<file path="src/rtl/seven_seg_serial_tx.sv">
// seven_seg_serial_tx
// Decodes a 32-bit display word into eight active-low seven-segment bytes.
// Shifts the 64-bit frame MSB-first into an external shift-register chain,
// then pulses the latch strobe. A frame is only sent when the displayed
// content (number, points, blanks) differs from the last completed frame.

module seven_seg_serial_tx #(
    parameter int CLK_DIV = 2
) (
    input  logic        clk,
    input  logic        rst,
    input  logic [31:0] disp_num,
    input  logic [7:0]  point,
    input  logic [7:0]  le,
    output logic        seg_clk,
    output logic        seg_sout,
    output logic        seg_pen,
    output logic        seg_clrn,
    output logic        busy
);

    // One divider count spans a whole bit: low half, then high half.
    localparam int DIVW = (CLK_DIV > 1) ? $clog2(2 * CLK_DIV) : 1;
    localparam logic [DIVW-1:0] HALF_LAST = DIVW'(CLK_DIV - 1);
    localparam logic [DIVW-1:0] FULL_LAST = DIVW'(2 * CLK_DIV - 1);

    typedef enum logic [1:0] {
        IDLE,
        SHIFT,
        LATCH
    } state_t;

    state_t          state_q;
    logic [63:0]     shift_q;
    logic [6:0]      cnt_q;
    logic [DIVW-1:0] div_q;
    logic [47:0]     last_q;
    logic [47:0]     pending_q;
    logic            valid_q;
    logic            seg_clk_q;
    logic            seg_pen_q;
    logic            seg_clrn_q;
    logic            busy_q;

    logic [63:0]     frame_d;
    logic [47:0]     snap_d;

    // Hex digit to segments g..a, active-low, decimal point excluded.
    function automatic logic [6:0] hexSeg(input logic [3:0] nib);
        logic [6:0] seg;
        case (nib)
            4'h0:    seg = 7'h40;
            4'h1:    seg = 7'h79;
            4'h2:    seg = 7'h24;
            4'h3:    seg = 7'h30;
            4'h4:    seg = 7'h19;
            4'h5:    seg = 7'h12;
            4'h6:    seg = 7'h02;
            4'h7:    seg = 7'h78;
            4'h8:    seg = 7'h00;
            4'h9:    seg = 7'h10;
            4'hA:    seg = 7'h08;
            4'hB:    seg = 7'h03;
            4'hC:    seg = 7'h46;
            4'hD:    seg = 7'h21;
            4'hE:    seg = 7'h06;
            default: seg = 7'h0E;
        endcase
        return seg;
    endfunction

    // Build the full segment frame from the live inputs; blanked digits are all-off.
    always_comb begin
        frame_d = '0;
        for (int i = 0; i < 8; i++) begin
            if (le[i]) begin
                frame_d[8*i +: 8] = 8'hFF;
            end else begin
                frame_d[8*i +: 8] = {~point[i], hexSeg(disp_num[4*i +: 4])};
            end
        end
    end

    assign snap_d = {disp_num, point, le};

    // Transmit FSM: waits for changed content, shifts 64 bits, then latches.
    always_ff @(posedge clk or posedge rst) begin
        if (rst) begin
            state_q    <= IDLE;
            shift_q    <= '0;
            cnt_q      <= '0;
            div_q      <= '0;
            last_q     <= '0;
            pending_q  <= '0;
            valid_q    <= 1'b0;
            seg_clk_q  <= 1'b0;
            seg_pen_q  <= 1'b0;
            seg_clrn_q <= 1'b0;
            busy_q     <= 1'b0;
        end else begin
            seg_clrn_q <= 1'b1;
            case (state_q)
                IDLE: begin
                    if (!valid_q || (snap_d != last_q)) begin
                        state_q   <= SHIFT;
                        shift_q   <= frame_d;
                        pending_q <= snap_d;
                        cnt_q     <= '0;
                        div_q     <= '0;
                        seg_clk_q <= 1'b0;
                        busy_q    <= 1'b1;
                    end
                end
                SHIFT: begin
                    if (div_q == FULL_LAST) begin
                        div_q     <= '0;
                        seg_clk_q <= 1'b0;
                        cnt_q     <= cnt_q + 7'd1;
                        if (cnt_q == 7'd63) begin
                            state_q   <= LATCH;
                            seg_pen_q <= 1'b1;
                        end else begin
                            shift_q <= {shift_q[62:0], 1'b0};
                        end
                    end else begin
                        div_q <= div_q + 1'b1;
                        if (div_q == HALF_LAST) begin
                            seg_clk_q <= 1'b1;
                        end
                    end
                end
                LATCH: begin
                    if (div_q == FULL_LAST) begin
                        div_q     <= '0;
                        seg_pen_q <= 1'b0;
                        busy_q    <= 1'b0;
                        last_q    <= pending_q;
                        valid_q   <= 1'b1;
                        state_q   <= IDLE;
                    end else begin
                        div_q <= div_q + 1'b1;
                    end
                end
                default: begin
                    state_q <= IDLE;
                end
            endcase
        end
    end

    assign seg_clk  = seg_clk_q;
    assign seg_sout = shift_q[63];
    assign seg_pen  = seg_pen_q;
    assign seg_clrn = seg_clrn_q;
    assign busy     = busy_q;

endmodule

</file>
<file path="config.mk">
export PLATFORM = asap7
export DESIGN_NAME = seven_seg_serial_tx
export DESIGN_NICKNAME = d
export VERILOG_FILES = /design/src/rtl/seven_seg_serial_tx.sv
export SDC_FILE = /design/constraint.sdc
export NUM_CORES = 1
export LEC_CHECK = 0
export BUFFER_PORTS_ARGS = -buffer_cell BUFx2_ASAP7_75t_R
export CAP_MARGIN = 20
export CORE_ASPECT_RATIO = 0.7
export CORE_MARGIN = 1
export CORE_UTILIZATION = 50
export CORNER = TC
export DETAILED_ROUTE_END_ITERATION = 8
export GPL_TIMING_DRIVEN = 0
export PLACE_DENSITY = 0.69
export SYNTH_ARGS = -nofsm -noshare
export SYNTH_HDL_FRONTEND = slang
export SYNTH_SLANG_ARGS = --single-unit
</file>
<file path="constraint.sdc">
# times in ps, capacitances in fF
create_clock -name clk -period 760 [get_ports clk]
set_input_delay 38 -clock clk [delete_from_list [all_inputs] [get_ports clk]]
set_output_delay 38 -clock clk [all_outputs]
set_load 10 [all_outputs]
</file>
==> Word-level counts from Yosys, hierarchy flattened <==
Memories as Yosys holds them, arrays and structs flattened.
Cells that the tools add are included.
{ "op_classes": {"add_sub_neg": 2, "n_eq_ne": 12, "n_mux": 33, "n_bitwise": 8, "reduce_logical": 17} }
{ "op_table": {"columns": ["operator", "count"], "rows": [
  ["two-way mux 64 bit", 3],
  ["one-hot mux 64 bit (2 select lines)", 1],
  ["two-way mux 8 bit", 8],
  ["!= test 48 bit", 1],
  ["two-way mux 7 bit", 2],
  ["one-hot mux 7 bit (2 select lines)", 1],
  ["two-way mux 2 bit", 6],
  ["AND reduction 4 bit", 3],
  ["!= test 2 bit, second input constant", 5],
  ["AND reduction 3 bit", 3],
  ["NOT 1 bit", 8],
  ["nonzero test 2 bit", 4],
  ["adder 7 x 1 -> 7 bit, second input constant", 1],
  ["equality test 7 x 6 -> 1 bit, second input constant", 1],
  ["two-way mux 1 bit", 7],
  ["one-hot mux 1 bit (2 select lines)", 3],
  ["one-hot mux 2 bit (3 select lines)", 1],
  ["AND reduction 2 bit", 3],
  ["equality test 2 x 1 -> 1 bit, second input constant", 2],
  ["equality test 2 bit, second input constant", 2],
  ["one-hot mux 2 bit (2 select lines)", 1],
  ["!= test 3 bit, second input constant", 1],
  ["adder 2 x 1 -> 2 bit, second input constant", 1],
  ["logical NOT 2 bit", 1],
  ["other kinds (3)", 3]
]} }
{ "totals": {"regBits": 176, "rom_bits": 896, "elab_cells": 91, "memories": 8} }
{ "mem_list": {"columns": ["memory", "depth", "width", "rd", "rd_clocked_by_memory_dff", "wr", "line", "text"], "rows": [
  ["(name not given)", 16, 7, 1, 0, 0, "51", "case (nib)"],
  ["(name not given)", 16, 7, 1, 0, 0, "51", null],
  ["(name not given)", 16, 7, 1, 0, 0, "51", null],
  ["(name not given)", 16, 7, 1, 0, 0, "51", null],
  ["(name not given)", 16, 7, 1, 0, 0, "51", null],
  ["(name not given)", 16, 7, 1, 0, 0, "51", null],
  ["+2 memories", null, null, null, null, null, null, null]
]} }

==> Depth between registers and ports, before layout <==
{ "logic_depth": {"depth_word": 4, "mapped_depth": 10} }

==> Least setup slack after synthesis <==
Ideal clock, no wire load.
{ "synth_timing": {"path_type": "register -> register", "startpoint": "reg cnt_q[0]", "endpoint": "reg shift_q[63]", "setup_ps": 20.0, "t_arrival_ps": 319.8, "setup_slack_ps": 420.1, "path_stages_with_launch": 10, "n_path_buf": 2, "period_less_slack_ps": 339.9, "cell_sequence": "DFFASRHQNx1 OR3x1 OR3x1 OR3x1 NOR2x1 AOI211x1 BUFx6f BUFx4f NAND2x1 OA21x2"} }
{ "synth_via": {"elab_chain_len": 3} }
{ "synth_rtl": {"columns": ["item", "line", "text"], "rows": [
  ["start, declared", "35", "logic [6:0] cnt_q;"],
  ["start signal, assigned", "118", "cnt_q <= cnt_q + 7'd1;"],
  ["equality test 7 x 6 -> 1 bit", "119", "if (cnt_q == 7'd63) begin"],
  ["!= test 2 bit (no source line)", null, null],
  ["AND reduction 4 bit (no source line)", null, null],
  ["end signal, assigned", "106", "shift_q <= frame_d;"],
  ["end signal, assigned", "123", "shift_q <= {shift_q[62:0], 1'b0};"],
  ["end, declared", "34", "logic [63:0] shift_q;"]
]} }
Every way passes these cells.
A chain may end at the register's enable or synchronous reset.

==> Worst setup path after layout <==
{ "layout_timing": {"startpoint": "reg state_q[0]", "endpoint": "reg shift_q[62]"} }
{ "layout_via": {"elab_chain_len": 3} }
{ "layout_rtl": {"columns": ["item", "line", "text"], "rows": [
  ["start, declared", "33", "state_t state_q;"],
  ["start signal, assigned", "89", "state_q <= IDLE;"],
  ["start signal, assigned", "105", "state_q <= SHIFT;"],
  ["start signal, assigned", "120", "state_q <= LATCH;"],
  ["equality test 2 x 1 -> 1 bit or logical NOT 2 bit (tied branches)", "102", "case (state_q)"],
  ["!= test 2 bit (no source line) or nonzero test 2 bit (tied branches)", null, null],
  ["AND reduction 4 bit (no source line)", null, null]
]} }
Several ways; a longest one is shown, not always the timed one.

==> qor.txt <==
Status -> complete, no violations
Violation count after the first detailed-route iteration -> 264
# DRC -> 0
CTS buffer count -> 17
Yosys cell types -> 36
Setup crit end kind -> flop
WHS Path Cells -> 3
Chip Height -> 16.7 µm
Reg2reg end -> shift_q[62]
Clock buffer depth -> 2
Pre-Repair DR Iteration Count -> 4
Clock slew at reported path FFs -> 18 ps
Global-route wire length before repair -> 5.50 mm
Flop-to-flop setup slack -> 369 ps
RR Startpoint -> state_q[0]
Final setup viols -> 0
# clock sinks -> 176
Skew final -> 6.73 ps
# rows -> 54
Setup CP Type -> flop to flop
Htree depth -> 4
Post-CTS Setup Bufs -> 0
Post-cts sizing count -> 0
Post-route ant nets -> 0
Number of global-route vias before repair -> 9901
Clock Latency Late Sink -> 89 ps
Worst vdd ir -> 0.00178 V
Antenna Cells -> 0
Crit path launch type -> flop
Period utilization -> 51.5%
Yosys warns -> 1
Slew HR -> 60.9%
Total stage count of the critical path -> 8
Design area -> 178 µm²
Fmax -> 2560 MHz
Leakage -> 0.139 µW
Seq/Total Area, Yosys -> 43.4%
Grt ovf -> 0
Final hold vios -> 0
Worst path arrival time -> 459 ps
Crit path max-delay family -> buffers and inverters
M3 wire len -> 1.67 mm
Yosys reg bits -> 176
Crit path required time -> 828 ps
Top Ports -> 55
Post-layout min period -> 391 ps
Tot GR Track Use -> 11.5%
Total power draw -> 521 µW
Worst-Margin Slew -> 125 ps
WL M2 -> 1.39 mm
Avg Cell Area, Syn -> 0.142 µm²
Final core occ -> 58.6%
Vias post-DR -> 11500
CP Max Fanout -> 10
Top FF cell, synth -> DFFASRHQNx1
Setup crit end -> shift_q[62]
Commonest non-fill, non-tap cell in the layout -> TIEHIx1
Post-Syn Instances -> 1084
Crit path from -> state_q[0]
CP max stage delay -> 76 ps
Ys async rst share -> 100%
Hpwl dp -> 2.51 mm
Most used cell along the critical path -> BUFx2
Area of the core -> 305 µm²
Mapped Area -> 154 µm²
Most frequent cells in the layout -> TIEHIx1 (177), DFFASRHQNx1 (176), BUFx2 (150)
RePlAce Congestion -> 0.598
RSZ-0062 raised after global routing -> false
Placed inst area -> 169 µm²
CTS tree -> built
P&R area growth vs syn -> 16.0%
PortBufs -> 41
Final wirelength -> 3.61 mm
CP cell instances -> INVx1 -> BUFx2 -> NAND2x1 -> NOR2x1 -> AOI211x1 -> BUFx6f -> BUFx2 -> OA21x2
Clock root cell -> BUFx4
Vias per inst -> 7.67
Slowest CP cell -> DFFASRHQNx1
Buf+Inv Stages, Crit Path -> 4
Slew Limit Fails -> 0
Setup TNS -> 0 ps
Share of post-route cells with drive strength above 1 -> 35.5%
Max-Cap Viols -> 0
HP Class -> primary input to flop
Worst R2R Path Depth -> 8
Pin count of the biggest net entering global routing -> 60
WL/cell -> 2.41 µm
Die Wd -> 23.0 µm
Starting Density -> 50.5%
Pwr dens -> 2920 nW/µm²
Layout Nets -> 1427
Die ar. -> 383 µm²
M4 WL -> 492 µm
per-layer routing:
metal	part of all wire (%)	up-vias	track usage, %
M1	-	4088	-
M2	39	6469	30.0
M3	46	855	21.4
M4	14	70	3.34
M5	1.5	0	1.93
M6	0	0	0
M7	0	-	0
worst min-delay path, delay by kind of cell:
kind	cells	cell delay (ps)
AOI/OAI and AO/OA	1	27
buffers and inverters	2	43
power breakdown:
part / internal, µW / total (µW) / switching, µW
Sequential: 200 / 206 / 5.73
Combinational: 40.3 / 84.7 / 44.3
Clock: 119 / 230 / 110
synth_stat cells (21+ instances only):
cell / instances / area (µm²)
BUFx2: 54 / 3.94
NOR2x1: 69 / 6.04
OA21x2: 74 / 7.55
INVx1: 86 / 3.76
DFFASRHQNx1: 176 / 66.7
AO21x1: 90 / 7.87
OA211x2: 32 / 3.73
AND3x1: 21 / 1.84
AO32x1: 22 / 2.57
AND2x2: 61 / 5.34
AOI21x1: 69 / 8.05
XOR2x2: 32 / 5.13
OR2x2: 39 / 3.41
NAND2x1: 86 / 7.52
AO21x2: 30 / 3.06
OR3x1: 34 / 2.97
state kept, by name (all words and copies together) (netlist names):
signal / flops
cnt_q: 7
seg_clrn: 1
shift_q: 64
valid_q: 1
seg_clk: 1
seg_pen: 1
pending_q: 48
busy: 1
last_q: 48
state_q: 2
div_q: 2
through the flow:
step	setup slack (ps)	std cells	hold slack [ps]
6_report	369	1497	4.64
5_1_grt	354	1497	0.222
4_1_cts	378	1494	0.671
3_5_place_dp	382	1412	53.0
3_3_place_gp	70.1	1409	56.1
2_1_floorplan	242	1260	48.7
area by class of cell:
cell class	instances	area [µm²]
inverters	86	3.81
fillers	1632	126
clock inverters	9	1.28
tie cells	177	7.74
multi-input cells	742	76.2
well taps	108	3.15
plain buffers	79	7.20
flip-flops and latches	176	66.7
clock buffers	22	4.20
repair buffers	98	8.24
worst min-delay path by stage:
stage	to	slack (ps)	startpoint
global placement	valid_q	56	valid_q
floorplan	pending_q[0]	49	le[0]
finish	pending_q[42]	5	disp_num[26]
detailed placement	shift_q[13]	53	rst
CTS	pending_q[16]	0.7	disp_num[0]
global route	pending_q[44]	0.2	disp_num[28]
logic make-up after synthesis:
| logic type | after synthesis | share of synthesized area [%] |
|---|---|---|
| other | 1 | 0.0284 |
| flip-flops | 176 | 43.4 |
| adder cells (fa/ha/maj) | 8 | 0.682 |
| AND/OR/NAND/NOR | 338 | 19.6 |
| XOR/XNOR | 41 | 4.30 |
| buffers and inverters | 165 | 7.13 |
| AO/OA/AOI/OAI | 355 | 24.9 |
repair_timing:
item / 4_1_cts / 5_1_grt
hold endpoints to repair: 51 / 3
endpoints found under the setup margin: 0 / 0
hold buffers: 51 / 3
Power figures use the tool's default switching activity.
